### config.mk
export PLATFORM = asap7
export DESIGN_NAME = i2c_target_mem
export DESIGN_NICKNAME = d
export VERILOG_FILES = /design/src/rtl/i2c_target_mem.sv
export SDC_FILE = /design/constraint.sdc
export NUM_CORES = 1
export LEC_CHECK = 0
export BUFFER_PORTS_ARGS = -buffer_cell BUFx3_ASAP7_75t_R
export CORE_ASPECT_RATIO = 0.6
export CORE_MARGIN = 0.75
export CORE_UTILIZATION = 65
export CORNER = TC
export DETAILED_ROUTE_END_ITERATION = 10
export PLACE_DENSITY = 0.89
export REMOVE_ABC_BUFFERS = 1
export SKIP_CTS_REPAIR_TIMING = 1
export SKIP_LAST_GASP = 1
export SYNTH_ARGS = -nofsm -noshare
export SYNTH_HDL_FRONTEND = slang
export SYNTH_SLANG_ARGS = --single-unit
### constraint.sdc
# times in ps, capacitances in fF
create_clock -name clk -period 620 [get_ports clk]
set_input_delay 31 -clock clk [delete_from_list [all_inputs] [get_ports clk]]
set_output_delay 31 -clock clk [all_outputs]
set_load 1 [all_outputs]
### src/rtl/i2c_target_mem.sv
// rtl/i2c_target_mem.sv - I2C target with a 16-byte memory; optional I2C_TGT_GLITCH_FILTER_EN majority filter
module i2c_target_mem #(
    parameter logic [6:0] DEV_ADDR = 7'h50
) (
    input  logic       clk,
    input  logic       rst,
    input  logic       scl_i,
    input  logic       sda_i,
    output logic       sda_oe,
    output logic       busy,
    output logic       wr_stb,
    output logic [3:0] wr_addr,
    output logic [7:0] wr_data,
    output logic       err
);
    typedef enum logic [3:0] {
        IDLE, ADDR, ADDR_ACK, PTR, PTR_ACK, WDATA, WDATA_ACK, RDATA, RACK, IGNORE
    } state_t;

    state_t      state_q, state_d;
    logic [1:0]  scl_sync_q, scl_sync_d, sda_sync_q, sda_sync_d;
    logic        scl_prev_q, scl_prev_d, sda_prev_q, sda_prev_d;
    logic [3:0]  cnt_q, cnt_d;
    logic [7:0]  shift_q, shift_d;
    logic [3:0]  ptr_q, ptr_d;
    logic        oe_q, oe_d;
    logic        wr_stb_q, wr_stb_d;
    logic        err_q, err_d;
    logic [7:0]  mem_q [16];
    logic [7:0]  mem_d [16];
    logic        scl_lvl, sda_lvl;
    logic        scl_rise, scl_fall, start_det, stop_det;
    logic        data_state, load_rd;

    // two-flop synchronizers; the previous-level flops feed edge detection
    always_comb begin
        scl_sync_d = {scl_sync_q[0], scl_i};
        sda_sync_d = {sda_sync_q[0], sda_i};
        scl_prev_d = scl_lvl;
        sda_prev_d = sda_lvl;
    end

`ifdef I2C_TGT_GLITCH_FILTER_EN
    logic [1:0] scl_hist_q, scl_hist_d, sda_hist_q, sda_hist_d;
    logic       scl_filt_q, scl_filt_d, sda_filt_q, sda_filt_d;

    // 2-of-3 vote over the newest synchronized sample and the two before it
    always_comb begin
        scl_hist_d = {scl_hist_q[0], scl_sync_q[1]};
        sda_hist_d = {sda_hist_q[0], sda_sync_q[1]};
        scl_filt_d = (scl_sync_q[1] & scl_hist_q[0]) | (scl_sync_q[1] & scl_hist_q[1])
                   | (scl_hist_q[0] & scl_hist_q[1]);
        sda_filt_d = (sda_sync_q[1] & sda_hist_q[0]) | (sda_sync_q[1] & sda_hist_q[1])
                   | (sda_hist_q[0] & sda_hist_q[1]);
    end

    // filter history registers, reset to the idle-bus level
    always_ff @(posedge clk) begin
        if (rst) begin
            scl_hist_q <= 2'b11;
            sda_hist_q <= 2'b11;
            scl_filt_q <= 1'b1;
            sda_filt_q <= 1'b1;
        end else begin
            scl_hist_q <= scl_hist_d;
            sda_hist_q <= sda_hist_d;
            scl_filt_q <= scl_filt_d;
            sda_filt_q <= sda_filt_d;
        end
    end

    assign scl_lvl = scl_filt_q;
    assign sda_lvl = sda_filt_q;
`else
    assign scl_lvl = scl_sync_q[1];
    assign sda_lvl = sda_sync_q[1];
`endif

    assign scl_rise  = scl_lvl & ~scl_prev_q;
    assign scl_fall  = ~scl_lvl & scl_prev_q;
    assign start_det = scl_lvl & scl_prev_q & sda_prev_q & ~sda_lvl;
    assign stop_det  = scl_lvl & scl_prev_q & ~sda_prev_q & sda_lvl;

    // state and datapath registers
    always_ff @(posedge clk) begin
        if (rst) begin
            state_q    <= IDLE;
            scl_sync_q <= 2'b11;
            sda_sync_q <= 2'b11;
            scl_prev_q <= 1'b1;
            sda_prev_q <= 1'b1;
            cnt_q      <= '0;
            shift_q    <= '0;
            ptr_q      <= '0;
            oe_q       <= 1'b0;
            wr_stb_q   <= 1'b0;
            err_q      <= 1'b0;
            mem_q      <= '{default: 8'h00};
        end else begin
            state_q    <= state_d;
            scl_sync_q <= scl_sync_d;
            sda_sync_q <= sda_sync_d;
            scl_prev_q <= scl_prev_d;
            sda_prev_q <= sda_prev_d;
            cnt_q      <= cnt_d;
            shift_q    <= shift_d;
            ptr_q      <= ptr_d;
            oe_q       <= oe_d;
            wr_stb_q   <= wr_stb_d;
            err_q      <= err_d;
            mem_q      <= mem_d;
        end
    end

    // next-state logic: bit reception/transmission, ACK handling, memory commit
    always_comb begin
        state_d    = state_q;
        cnt_d      = cnt_q;
        shift_d    = shift_q;
        ptr_d      = ptr_q;
        oe_d       = oe_q;
        wr_stb_d   = 1'b0;
        err_d      = 1'b0;
        mem_d      = mem_q;
        load_rd    = 1'b0;
        data_state = (state_q == ADDR) || (state_q == PTR) || (state_q == WDATA) || (state_q == RDATA);

        // the committed byte sits in shift_q during the strobe cycle
        if (wr_stb_q) begin
            mem_d[ptr_q] = shift_q;
            ptr_d        = ptr_q + 4'd1;
        end

        if (start_det || stop_det) begin
            // the SCL high phase carrying START/STOP already bumped cnt, so
            // completed bits are cnt-1; only 1..7 completed bits is an error
            err_d = data_state && (cnt_q >= 4'd2) && (cnt_q <= 4'd8);
            cnt_d = '0;
            if (stop_det) begin
                state_d = IDLE;
                oe_d    = 1'b0;
            end else begin
                state_d = ADDR;
            end
        end else begin
            case (state_q)
                ADDR, PTR, WDATA: begin
                    if (scl_rise && (cnt_q < 4'd8)) begin
                        shift_d  = {shift_q[6:0], sda_lvl};
                        cnt_d    = cnt_q + 4'd1;
                        wr_stb_d = (state_q == WDATA) && (cnt_q == 4'd7);
                    end else if (scl_fall && (cnt_q == 4'd8)) begin
                        if (state_q == ADDR) begin
                            if (shift_q[7:1] == DEV_ADDR) begin
                                state_d = ADDR_ACK;
                                oe_d    = 1'b1;
                            end else begin
                                state_d = IGNORE;
                            end
                        end else if (state_q == PTR) begin
                            ptr_d   = shift_q[3:0];
                            state_d = PTR_ACK;
                            oe_d    = 1'b1;
                        end else begin
                            state_d = WDATA_ACK;
                            oe_d    = 1'b1;
                        end
                    end
                end
                ADDR_ACK: begin
                    if (scl_fall) begin
                        if (shift_q[0]) begin
                            load_rd = 1'b1;
                        end else begin
                            state_d = PTR;
                            oe_d    = 1'b0;
                            cnt_d   = '0;
                        end
                    end
                end
                PTR_ACK, WDATA_ACK: begin
                    if (scl_fall) begin
                        state_d = WDATA;
                        oe_d    = 1'b0;
                        cnt_d   = '0;
                    end
                end
                RDATA: begin
                    if (scl_rise && (cnt_q < 4'd8)) begin
                        cnt_d = cnt_q + 4'd1;
                    end else if (scl_fall) begin
                        if (cnt_q == 4'd8) begin
                            state_d = RACK;
                            oe_d    = 1'b0;
                        end else begin
                            shift_d = {shift_q[6:0], 1'b0};
                            oe_d    = ~shift_q[6];
                        end
                    end
                end
                RACK: begin
                    // cnt = 9 marks a master ACK awaiting the falling edge
                    if (scl_rise) begin
                        if (!sda_lvl) begin
                            cnt_d = 4'd9;
                        end else begin
                            state_d = IGNORE;
                        end
                    end else if (scl_fall && (cnt_q == 4'd9)) begin
                        load_rd = 1'b1;
                    end
                end
                default: ;
            endcase

            if (load_rd) begin
                shift_d = mem_q[ptr_q];
                ptr_d   = ptr_q + 4'd1;
                oe_d    = ~mem_q[ptr_q][7];
                cnt_d   = '0;
                state_d = RDATA;
            end
        end
    end

    // outputs
    always_comb begin
        busy    = (state_q != IDLE);
        sda_oe  = oe_q;
        wr_stb  = wr_stb_q;
        wr_addr = ptr_q;
        wr_data = shift_q;
        err     = err_q;
    end
endmodule

; Word level (Yosys, flattened, before mapping)
; Cells that the tools add are included.
[classes]
n_eq_ne = 34
n_addsub = 2
order_cmp = 5
mux = 64
bitwise = 17
reduce_logical = 26
[ops]
columns = cell, count
row1 = $bwmux W128, 1
row2 = $mux W4, 28
row3 = $mux W8, 8
row4 = $bmux W8 S4, 1
row5 = $demux W8 S4, 1
row6 = $ne A4 B4 Y1 const B, 7
row7 = $eq A4 B3 Y1 const B, 5
row8 = $pmux W4 S5, 1
row9 = $mux W1, 19
row10 = $pmux W4 S4, 1
row11 = $pmux W8 S2, 1
row12 = $eq A4 B4 Y1 const B, 3
row13 = $ne A2 B2 Y1 const B, 6
row14 = $reduce_and A11 Y1, 1
row15 = $reduce_and A10 Y1, 1
row16 = $ne A3 B2 Y1 const B, 3
row17 = $not A1 Y1, 9
row18 = $add A4 B1 Y4 const B, 2
row19 = $eq A4 B2 Y1 const B, 2
row20 = $reduce_bool A4 Y1, 2
row21 = $reduce_or A4 Y1, 2
row22 = $and A1 B1 Y1, 7
row23 = $eq A7 B7 Y1 const B, 1
row24 = $logic_and A1 B1 Y1, 7
row25 = other kinds (24), 29
[totals]
out_inout_bits = 16
reg_bits = 157
input_bits = 4

; Longest topological paths before layout
; Gate-level depths: netlist (run 1).
[logic_depth]
ltp_word = 9
mapped_depth = 9

; Worst setup path after synthesis (run 1)
; No wires, ideal clock.
[synth_timing]
path_kind = reg2reg
startpoint = register state_q[2]
endpoint = register state_q[2]
path_buffers = 0
setup_ps = 20.8
required_ps = 599.2
arrival_time_ps = 286.9
period_less_slack_ps = 307.7
path_stages_with_launch = 7
path_slack_ps = 312.3
path_cell_list = DFFHQNx1 > NAND2x2 > OR5x1 > OA21x2 > OR4x2 > AO221x1 > OAI21x1
[synth_between]
elab_chain_len = 7
elab_cells_between_ends = 30
classes_between = eq/ne: 18 / mux: 8 / reduce/logical: 4
[synth_rtl]
columns = item, line_no
row1 = from (decl), 20  ; state_t state_q, state_d;
row2 = from (signal assigned), 100  ; state_q <= state_d;
row3 = $eq A4 B1 Y1, "146, 153"
row4 = $mux W4, 153  ; if (state_q == ADDR) begin
row5 = $mux W4, 152  ; end else if (scl_fall && (cnt_q == 4'd8)) begin
row6 = $mux W4, 148  ; if (scl_rise && (cnt_q < 4'd8)) begin
row7 = $pmux W4 S5, 146  ; case (state_q)
row8 = $mux W4, 216  ; if (load_rd) begin
row9 = $mux W4, 134  ; if (start_det || stop_det) begin
; Parallel ways exist; a longest one is shown, timed or not. The select of a mux whose other input is x is not followed.
; A chain may end at the register's enable or synchronous reset.

; Worst setup path in the final report (run 1)
[layout_timing]
startpoint = register ptr_q[2] (netlist: wr_addr[2])
endpoint = register mem_q[63] in the netlist's numbering
[layout_between]
elab_chain_len = 6
elab_cells_between_ends = 7
classes_between = order compare: 2 / mux: 3 / bitwise: 1 / reduce/logical: 1
[layout_rtl]
columns = item, line_no
row1 = from (decl), 25  ; logic [3:0] ptr_q, ptr_d;
row2 = from (signal assigned), 107  ; ptr_q <= ptr_d;
row3 = $not A4 Y5 (implied by the code) *, 130  ; mem_d[ptr_q] = shift_q;
row4 = $ge A5 B5 Y1 (implied by the code) or $lt A5 B1 Y1 (tied branches), 130
row5 = $logic_and A1 B1 Y1 (implied by the code), 130
row6 = $mux W8 (implied by the code), 130
row7 = $demux W8 S4 *, 130
row8 = $bwmux W128 *, 130
row9 = to (signal assigned), 111  ; mem_q <= mem_d;
row10 = to (decl), 29  ; logic [7:0] mem_q [16];
; Every way passes the cells marked *; elsewhere a longest branch is shown, timed or not.

==> summary.md, run 1 <==
| Metric | Value |
|---|---|
| Status | finished, final reports clean |
| CTS Buf Count | 17 |
| Design Area, Final | 123.6 um2 |
| RSZ-0062 raised after global routing | no |
| Max-slew violations | 0 |
| GR peak layer | M2 |
| Synth top area cells | DFFHQNx1, OA211x2, NAND2x1 |
| Final nets | 927 |
| Leak Pwr | 127.6 nW |
| Post-DR vias/cell | 9.078 |
| First-pass GRT wire length | 4.050 mm |
| Share of cells above drive strength 1 | 0.3426 |
| Fin crit share | 0.6925 |
| Worst path required time | 693 ps |
| Most frequent cell after synthesis | OA211x2 |
| Register area share after synthesis | 0.3814 |
| Worst-path clk slew | 16 ps |
| Period minus WS final | 429.4 ps |
| M2 GRT Util | 0.3825 |
| Critical path type | register to register |
| Die Ht | 12.03 um |
| Routability cong. | 0.6069 |
| Starting density of the core | 0.6687 |
| Max Clock Freq | 2329 MHz |
| Dominant synthesized flop cell | DFFHQNx1 |
| Max_cap viols | 0 |
| Worst R2R Start | wr_addr[2] |
| DRC viols | 0 |
| Crit end category | register |
| Syn Std Cell Area | 120.0 um2 |
| CTS Sinks | 157 |
| Gr ovfl total | 0 |
| Critical Path AT | 502 ps |
| Final Skew | 5.771 ps |
| Worst-margin pin slew | 216.3 ps |
| Final Hold Fails | 0 |
| Reg2Reg Setup Slack | 191 ps |
| M3 usage | 0.2291 |
| Hold_ws | 2.488 ps |
| WL final | 2.656 mm |
| Cell Rows | 38 |
| R2R cell count | 5 |
| Min-Delay Path Class | primary input to register |
| Yosys top cell area share | 0.3814 |
| Placeable Area | 179.5 um2 |
| Hpwl dp | 1.720 mm |
| CTS tree | built |
| Synthesis warning total | 1 |
| Startpoint Class | register |
| Yosys reg bits | 157 |
| PortBufs | 19 |
| Die width | 19.04 um |
| List of most frequent post-synthesis cells | OA211x2, DFFHQNx1, NAND2x1 |
| Worst skew pair latency | 88 ps |
| Avg Synthesized Cell Area | 0.1243 um2 |
| Die footprint | 229.0 um2 |
| Setup violations, final | 0 |
| Post-synth top area cell | DFFHQNx1 |
| P per Cell Area | 5796 nW/um2 |
| Pre-antenna DRT Iters | 4 |
| Async set or reset register ratio after synthesis | 0 |
| Worst-path maximum fanout | 20 |
| Synthesized instance count | 966 |
| Grt M4 use | 0.05662 |
| Starting DRT DRC Count | 458 |
| Crit Reg-Reg Endpoint | mem_q[63] |
| Rel. slew slack | 0.3239 |
| DR WL M3 | 1.113 mm |
| Routed Antenna Nets | 0 |
| Synth unique cells | 38 |
| Largest net degree at the start of global routing | 90 |
| GRT Total Usage | 0.1405 |
| Worst VDD drop | 2800 uV |
| Vias in the first global route | 7,406 |
| Drt wl/cell | 2.630 um |
| Crit path launch | wr_addr[2] |
| Wl on M2 | 980 um |
| Antenna Diode Count | 0 |
| I/O pins | 20 |
| DR vias | 9,169 |
| Clock tree buffer depth | 2 |
| M4 routed WL | 525 um |
| Htree depth | 4 |
| Area post-placement | 117.4 um2 |
| Layout overhead on the synthesized area | 2.976% |
| CTS root buffer | BUFx4 |
| Worst setup path end | mem_q[63] |
## logic make-up (layout without fill, tap and decap cells)
logic type      Yosys count  in the layout  share of synthesized area
simple gates            350            350                     0.2632
compound gates          263            263                     0.2575
xor+xnor                  2              2                   0.002672
buf+inv                 194            162                    0.09523
flops                   157            157                     0.3814
## placed cells by master, fill, tap and decap left out, types with 3 or more instances in the layout
cell and instances:
OA21x2 20, OA211x2 196, INVx1 98, AND5x1 5
OR3x1 106, AND4x2 3, AND3x1 20, OR2x2 14
DFFHQNx1 156, OAI21x1 5, AOI211x1 4, BUFx3 23
BUFx10 22, BUFx2 10, NAND2x1 152, NOR2x1 14
AO32x1 3, OAI22x1 5, OR4x1 10, BUFx4f 3
AO21x1 14, OR4x2 3, AND2x2 9, AND4x1 9
AOI21x1 6
## routing by layer
metal	share of wire	up-vias
M1	-	3318
M2	0.37	4842
M5	0.014	0
M7	0	-
M3	0.42	953
M4	0.20	56
M6	0	0
## area by class of cell
cell class,instances,area (um2)
well taps,76,2.216
repair buffers,32,2.741
clock inverters,1,0.07290
multi-input cells,615,62.83
clock buffers,29,5.526
fillers,878,55.90
flip-flops and latches,157,45.81
inverters,100,4.418
## worst max-delay path: stages (launching register included)
cell and delay, ps:
DFFHQNx1 115, INVx1 75, OR3x1 97, OR2x2 71
NAND2x1 20, OA211x2 28
## how the worst min path moves through the flow
stage,cells past startpoint,slack (ps),to,from
2_1_floorplan,1,26,wr_addr[0],rst
3_5_place_dp,1,46,scl_sync_q[1],scl_sync_q[0]
3_3_place_gp,1,46,sda_sync_q[1],sda_sync_q[0]
5_1_grt,4,0.4,state_q[1],rst
4_1_cts,2,-36,sda_sync_q[0],sda_i
6_report,4,2,state_q[2],rst
## metrics by stage
stage	util	setup TNS (ps)	worst slack, ps	power [mW]	std cells
floorplan	-	-9559	-139.5	0.4119	872
global placement	0.6542	0	210.2	0.4280	972
CTS	0.6853	0	201.8	0.7137	1002
global route	0.6886	0	177.8	0.7286	1010
finish	0.6886	0	190.6	0.7165	1010
detailed placement	0.6542	0	200.9	0.4291	972
## power breakdown
| part | internal, mW | switching (mW) |
|---|---|---|
| Combinational | 0.0463 | 0.0534 |
| Clock | 0.182 | 0.113 |
| Sequential | 0.310 | 0.0120 |
## registers in the layout, indices dropped and copies added (netlist names), 2 cells and up
name,count
wr_data,8
sda_sync_q,2
wr_addr,4
scl_sync_q,2
mem_q,128
state_q,4
cnt_q,4
No activity file was read; power rests on OpenSTA's default activity.
==> run 2: changes to the inputs <==
- ABC_AREA: default -> 1
- CORE_UTILIZATION: 65 -> 57
- PLACE_DENSITY: 0.89 -> 0.83
- clock period: 620 -> 360 ps (I/O delays scaled with it)
==> summary.md, run 2 <==
| Metric | Value |
|---|---|
| DR WL M3 | 1.044 mm |
| Avg Synthesized Cell Area | 0.1201 um2 |
| Crit end category | register |
| Worst-margin pin slew | 123.0 ps |
| Gr ovfl total | 0 |
| Synthesis warning total | 1 |
| Worst Hold Depth | 5 |
| First-pass GRT wire length | 3.888 mm |
| DRC viols | 0 |
| Top delay family on crit path | simple AND/OR/NAND/NOR gates |
| Starting DRT DRC Count | 296 |
| CTS Sinks | 157 |
| Max Clock Freq | 3056 MHz |
| Crit path top cell by count | NAND2x1 |
| Final Skew | 5.791 ps |
| Max_cap viols | 0 |
| Min-Delay Path Class | primary input to register |
| Critical path type | register to register |
| GRT Total Usage | 0.1160 |
| Leak Pwr | 141.5 nW |
| Register share of total power | 0.417 |
| DR vias | 8,935 |
| CTS Buf Count | 17 |
| Biggest register | mem_q |
| Final nets | 1,051 |
| Post-synth top area cell | DFFHQNx1 |
| Design Area, Final | 132.9 um2 |
| Die Ht | 12.99 um |
| Worst VDD drop | 7398 uV |
| Syn Std Cell Area | 125.5 um2 |
| Worst skew pair latency | 87 ps |
| Area post-placement | 126.9 um2 |
| Async set or reset register ratio after synthesis | 0 |
| Routability cong. | 0.5778 |
| Final Hold Fails | 0 |
| Synth top area cells | DFFHQNx1, NAND2x1, OA211x2 |
| Clock power frac | 0.361 |
| List of most frequent post-synthesis cells | NAND2x1, INVx1, DFFHQNx1 |
| Share of cells above drive strength 1 | 0.2999 |
| Status | finished, final reports clean |
| Buf+Inv Stages, Crit Path | 1 |
| Commonest non-fill, non-tap cell in the layout | NAND2x1 |
| Die footprint | 268.4 um2 |
| CP max stage delay | 76 ps |
| Max Used Layer | M6 |
| Comb pwr share | 0.222 |
| I/O pins | 20 |
| CTS tree | built |
| Hpwl dp | 1.764 mm |
| Post-DR vias/cell | 7.831 |
| Cell count along the critical path | 8 |
| Most frequent cells in the layout | NAND2x1, INVx1, DFFHQNx1 |
| Vias in the first global route | 7,615 |
| Synthesized instance count | 1,045 |
| Sw frac | 0.3009 |
| Non-filler cells, final | 1,141 |
| Hold_ws | 5.099 ps |
| Antenna Diode Count | 0 |
| Layout overhead on the synthesized area | 5.866% |
| Critical Path AT | 400 ps |
| Routed Antenna Nets | 0 |
| Htree depth | 4 |
| WL final | 2.515 mm |
| Die width | 20.66 um |
| Yosys top cell area share | 0.3647 |
| RSZ-0062 raised after global routing | no |
| Worst path required time | 432 ps |
| P per Cell Area | 10,090 nW/um2 |
| Dominant synthesized flop cell | DFFHQNx1 |
| Synth unique cells | 32 |
| Max FFs per register | 128 |
| Largest net degree at the start of global routing | 48 |
| Max-slew violations | 0 |
| Starting density of the core | 0.5790 |
| CTS root buffer | BUFx4 |
| Net Switching | 0.4033 mW |
| Wl on M2 | 1.041 mm |
| Yosys reg bits | 157 |
| Rel. slew slack | 0.6156 |
| Fin crit share | 0.9091 |
| Startpoint Class | register |
| R2R cell count | 8 |
| Clock tree buffer depth | 2 |
| Cell Rows | 42 |
| Critical-path top delay cell | DFFHQNx1 |
| PortBufs | 19 |
| Dpl cells | 1,102 |
| Setup violations, final | 0 |
| Most frequent cell after synthesis | NAND2x1 |
| Worst-path maximum fanout | 7 |
| Period minus WS final | 327.3 ps |
| Register area share after synthesis | 0.3647 |
| Drt wl/cell | 2.204 um |
| Placeable Area | 216.8 um2 |
| Worst-path clk slew | 15 ps |
| Critical-path cell list | AND2x2 -> NAND3x1 -> OAI21x1 -> NAND2x1 -> NAND2x1 -> INVx1 -> AO21x1 -> NOR2x1 |
| Pint | 0.9368 mW |
| PnR Total Power | 1.340 mW |
| Pre-antenna DRT Iters | 4 |
| M4 routed WL | 389 um |
## run 2: area by class of cell
cell class / count / area [um2]
inverters: 178 / 8.034
fillers: 1060 / 83.89
clock inverters: 3 / 0.2187
repair buffers: 66 / 5.919
clock buffers: 26 / 5.059
multi-input cells: 627 / 65.42
well taps: 84 / 2.449
flip-flops and latches: 157 / 45.78
## run 2: through the flow
step	utilization	setup WS (ps)	TNS, ps
floorplan	-	-132.3	-11418
global placement	0.5853	40.56	0
detailed placement	0.5853	34.23	0
CTS	0.6096	35.24	0
global route	0.6130	20.73	0
finish	0.6130	32.73	0
## run 2: routing by layer
metal  vias to the layer above  GRT usage
M1                        3419          -
M2                        4795     0.3153
M3                         662     0.1944
M4                          55    0.03918
M5                           4    0.01918
M6                           0          0
M7                           -          0
## run 2: cell families after synthesis
group,share of synthesized area
compound gates,0.2963
simple gates,0.2210
xor+xnor,0.003833
buf+inv,0.1141
flops,0.3647
## run 2: worst min-delay path, cell delays in order
cell and delay, ps:
BUFx2 15, BUFx3 16, BUFx2 17, OR2x2 21
BUFx2 18
## run 2: power groups by stage
| stage | Clock, mW | Combinational [mW] | Sequential (mW) |
|---|---|---|---|
| 2_1_floorplan | 0 | 0.241 | 0.575 |
| 3_3_place_gp | 0 | 0.290 | 0.575 |
| 3_5_place_dp | 0 | 0.292 | 0.575 |
| 4_1_cts | 0.485 | 0.293 | 0.558 |
| 5_1_grt | 0.501 | 0.309 | 0.558 |
| 6_report | 0.484 | 0.298 | 0.558 |
## run 2: path summary, 6_finish.rpt
check	startpoint	end	slack, ps
worst max-delay path	state_q[0]	wr_addr[2]	33
worst min-delay path	scl_i	scl_sync_q[0]	5
worst max register to register	state_q[0]	wr_addr[2]	33
worst min register to register	scl_sync_q[0]	scl_sync_q[1]	42
==> run 3: changes to the inputs <==
- PLACE_DENSITY: 0.83 -> default
- PLACE_DENSITY_LB_ADDON: default -> 0.15
==> summary.md, run 3 (synthesized netlist as in run 2, its figures left out) <==
| Metric | Value |
|---|---|
| Status | finished, final reports clean |
| CTS Buf Count | 17 |
| Htree depth | 4 |
| Fin crit share | 0.9420 |
| WL final | 2.563 mm |
| Comb pwr share | 0.214 |
| Filler cells | 1,141 |
| Share of cells above drive strength 1 | 0.3032 |
| Die footprint | 268.4 um2 |
| Critical path type | register to register |
| Leak Pwr | 142.8 nW |
| Worst skew pair latency | 87 ps |
| PortBufs | 19 |
| Wl on M2 | 1.167 mm |
| Startpoint Class | register |
| Post-DR vias/cell | 7.652 |
| Non-filler cells, final | 1,146 |
| Worst-margin pin slew | 117.3 ps |
| Max-slew violations | 0 |
| Routability cong. | 0.5958 |
| Hpwl dp | 1.765 mm |
| Net Switching | 0.4265 mW |
| Sw frac | 0.3096 |
| DR WL M3 | 1.042 mm |
| Pint | 0.9511 mW |
| Worst-path maximum fanout | 6 |
| Hold_ws | 17.90 ps |
| Setup slack after layout | 20.89 ps |
| Routed Antenna Nets | 0 |
| Setup violations, final | 0 |
| Worst path required time | 432 ps |
| CTS root buffer | BUFx4 |
| Place WS | 30.30 ps |
| Biggest register | mem_q |
| Fin util | 0.6171 |
| CTS Sinks | 157 |
| Final Hold Fails | 0 |
| GRT Total Usage | 0.1181 |
| Placeable Area | 216.8 um2 |
| I/O pins | 20 |
| Drt wl/cell | 2.236 um |
| Cell Rows | 42 |
| Register share of total power | 0.406 |
| CTS tree | built |
| Max Used Layer | M5 |
| Clock tree buffer depth | 2 |
| Largest net degree at the start of global routing | 36 |
| Total negative slack | 0 ps |
| First-pass GRT wire length | 3.930 mm |
| Final nets | 1,053 |
| Min-Delay Path Class | primary input to register |
| Worst VDD drop | 6790 uV |
| RSZ-0062 raised after global routing | no |
| Vias in the first global route | 7,488 |
| Clock power frac | 0.380 |
| Starting DRT DRC Count | 251 |
| PnR Total Power | 1.378 mW |
| Crit end category | register |
| P per Cell Area | 10,300 nW/um2 |
| Pre-antenna DRT Iters | 4 |
| Max_cap viols | 0 |
| Die width | 20.66 um |
| Area post-placement | 127.1 um2 |
| Starting density of the core | 0.5790 |
| Critical Path AT | 411 ps |
| M4 routed WL | 319 um |
| Commonest non-fill, non-tap cell in the layout | NAND2x1 |
| Final Skew | 6.047 ps |
| Most frequent cells in the layout | NAND2x1, INVx1, DFFHQNx1 |
| Dpl cells | 1,102 |
| DR vias | 8,769 |
| Max Clock Freq | 2949 MHz |
| Die Ht | 12.99 um |
| Max FFs per register | 128 |
| Antenna Diode Count | 0 |
| Gr ovfl total | 0 |
| DRC viols | 0 |
| Worst-path clk slew | 18 ps |
| Period minus WS final | 339.1 ps |
| Rel. slew slack | 0.6334 |
| Design Area, Final | 133.8 um2 |
| Layout overhead on the synthesized area | 6.575% |
run 3: final timing paths:
| check | from | end | slack [ps] | cells after the start |
|---|---|---|---|---|
| worst max-delay path | state_q[0] | cnt_q[1] | 21 | 9 |
| worst min-delay path | rst | wr_addr[0] | 18 | 6 |
| worst max register to register | state_q[0] | cnt_q[1] | 21 | 9 |
| worst min register to register | sda_sync_q[0] | sda_sync_q[1] | 46 | 1 |
run 3: layer usage:
layer	vias up	track usage
M2	4731	0.3153
M1	3426	-
M7	-	0
M5	0	0.02217
M4	43	0.03904
M3	569	0.2020
M6	0	0
run 3: power by group through the flow:
| stage | Sequential (mW) | Combinational [mW] | Clock (mW) |
|---|---|---|---|
| finish | 0.559 | 0.295 | 0.524 |
| detailed placement | 0.577 | 0.290 | 0 |
| global placement | 0.577 | 0.290 | 0 |
| CTS | 0.559 | 0.290 | 0.525 |
| floorplan | 0.575 | 0.241 | 0 |
| global route | 0.559 | 0.308 | 0.541 |
run 3: final cells by class:
class                           instances  area, um2  share of cell area
Clock buffer                           24      5.088             0.03804
Clock inverter                          8     0.7582            0.005668
Inverter                              178      8.034             0.06005
Multi-Input combinational cell        627      65.42              0.4890
Sequential cell                       157      45.78              0.3422
Tap cell                               84      2.449             0.01831
Timing Repair Buffer                   68      6.240             0.04665
run 3: critical path, stage by stage, from the launching register on:
cell	delay, ps
DFFHQNx1	79
INVx3	27
NOR2x1	24
NAND2x1	31
AOI21x1	30
AOI211x1	20
NAND2x1	38
INVx1	31
AO21x1	30
NOR2x1	10
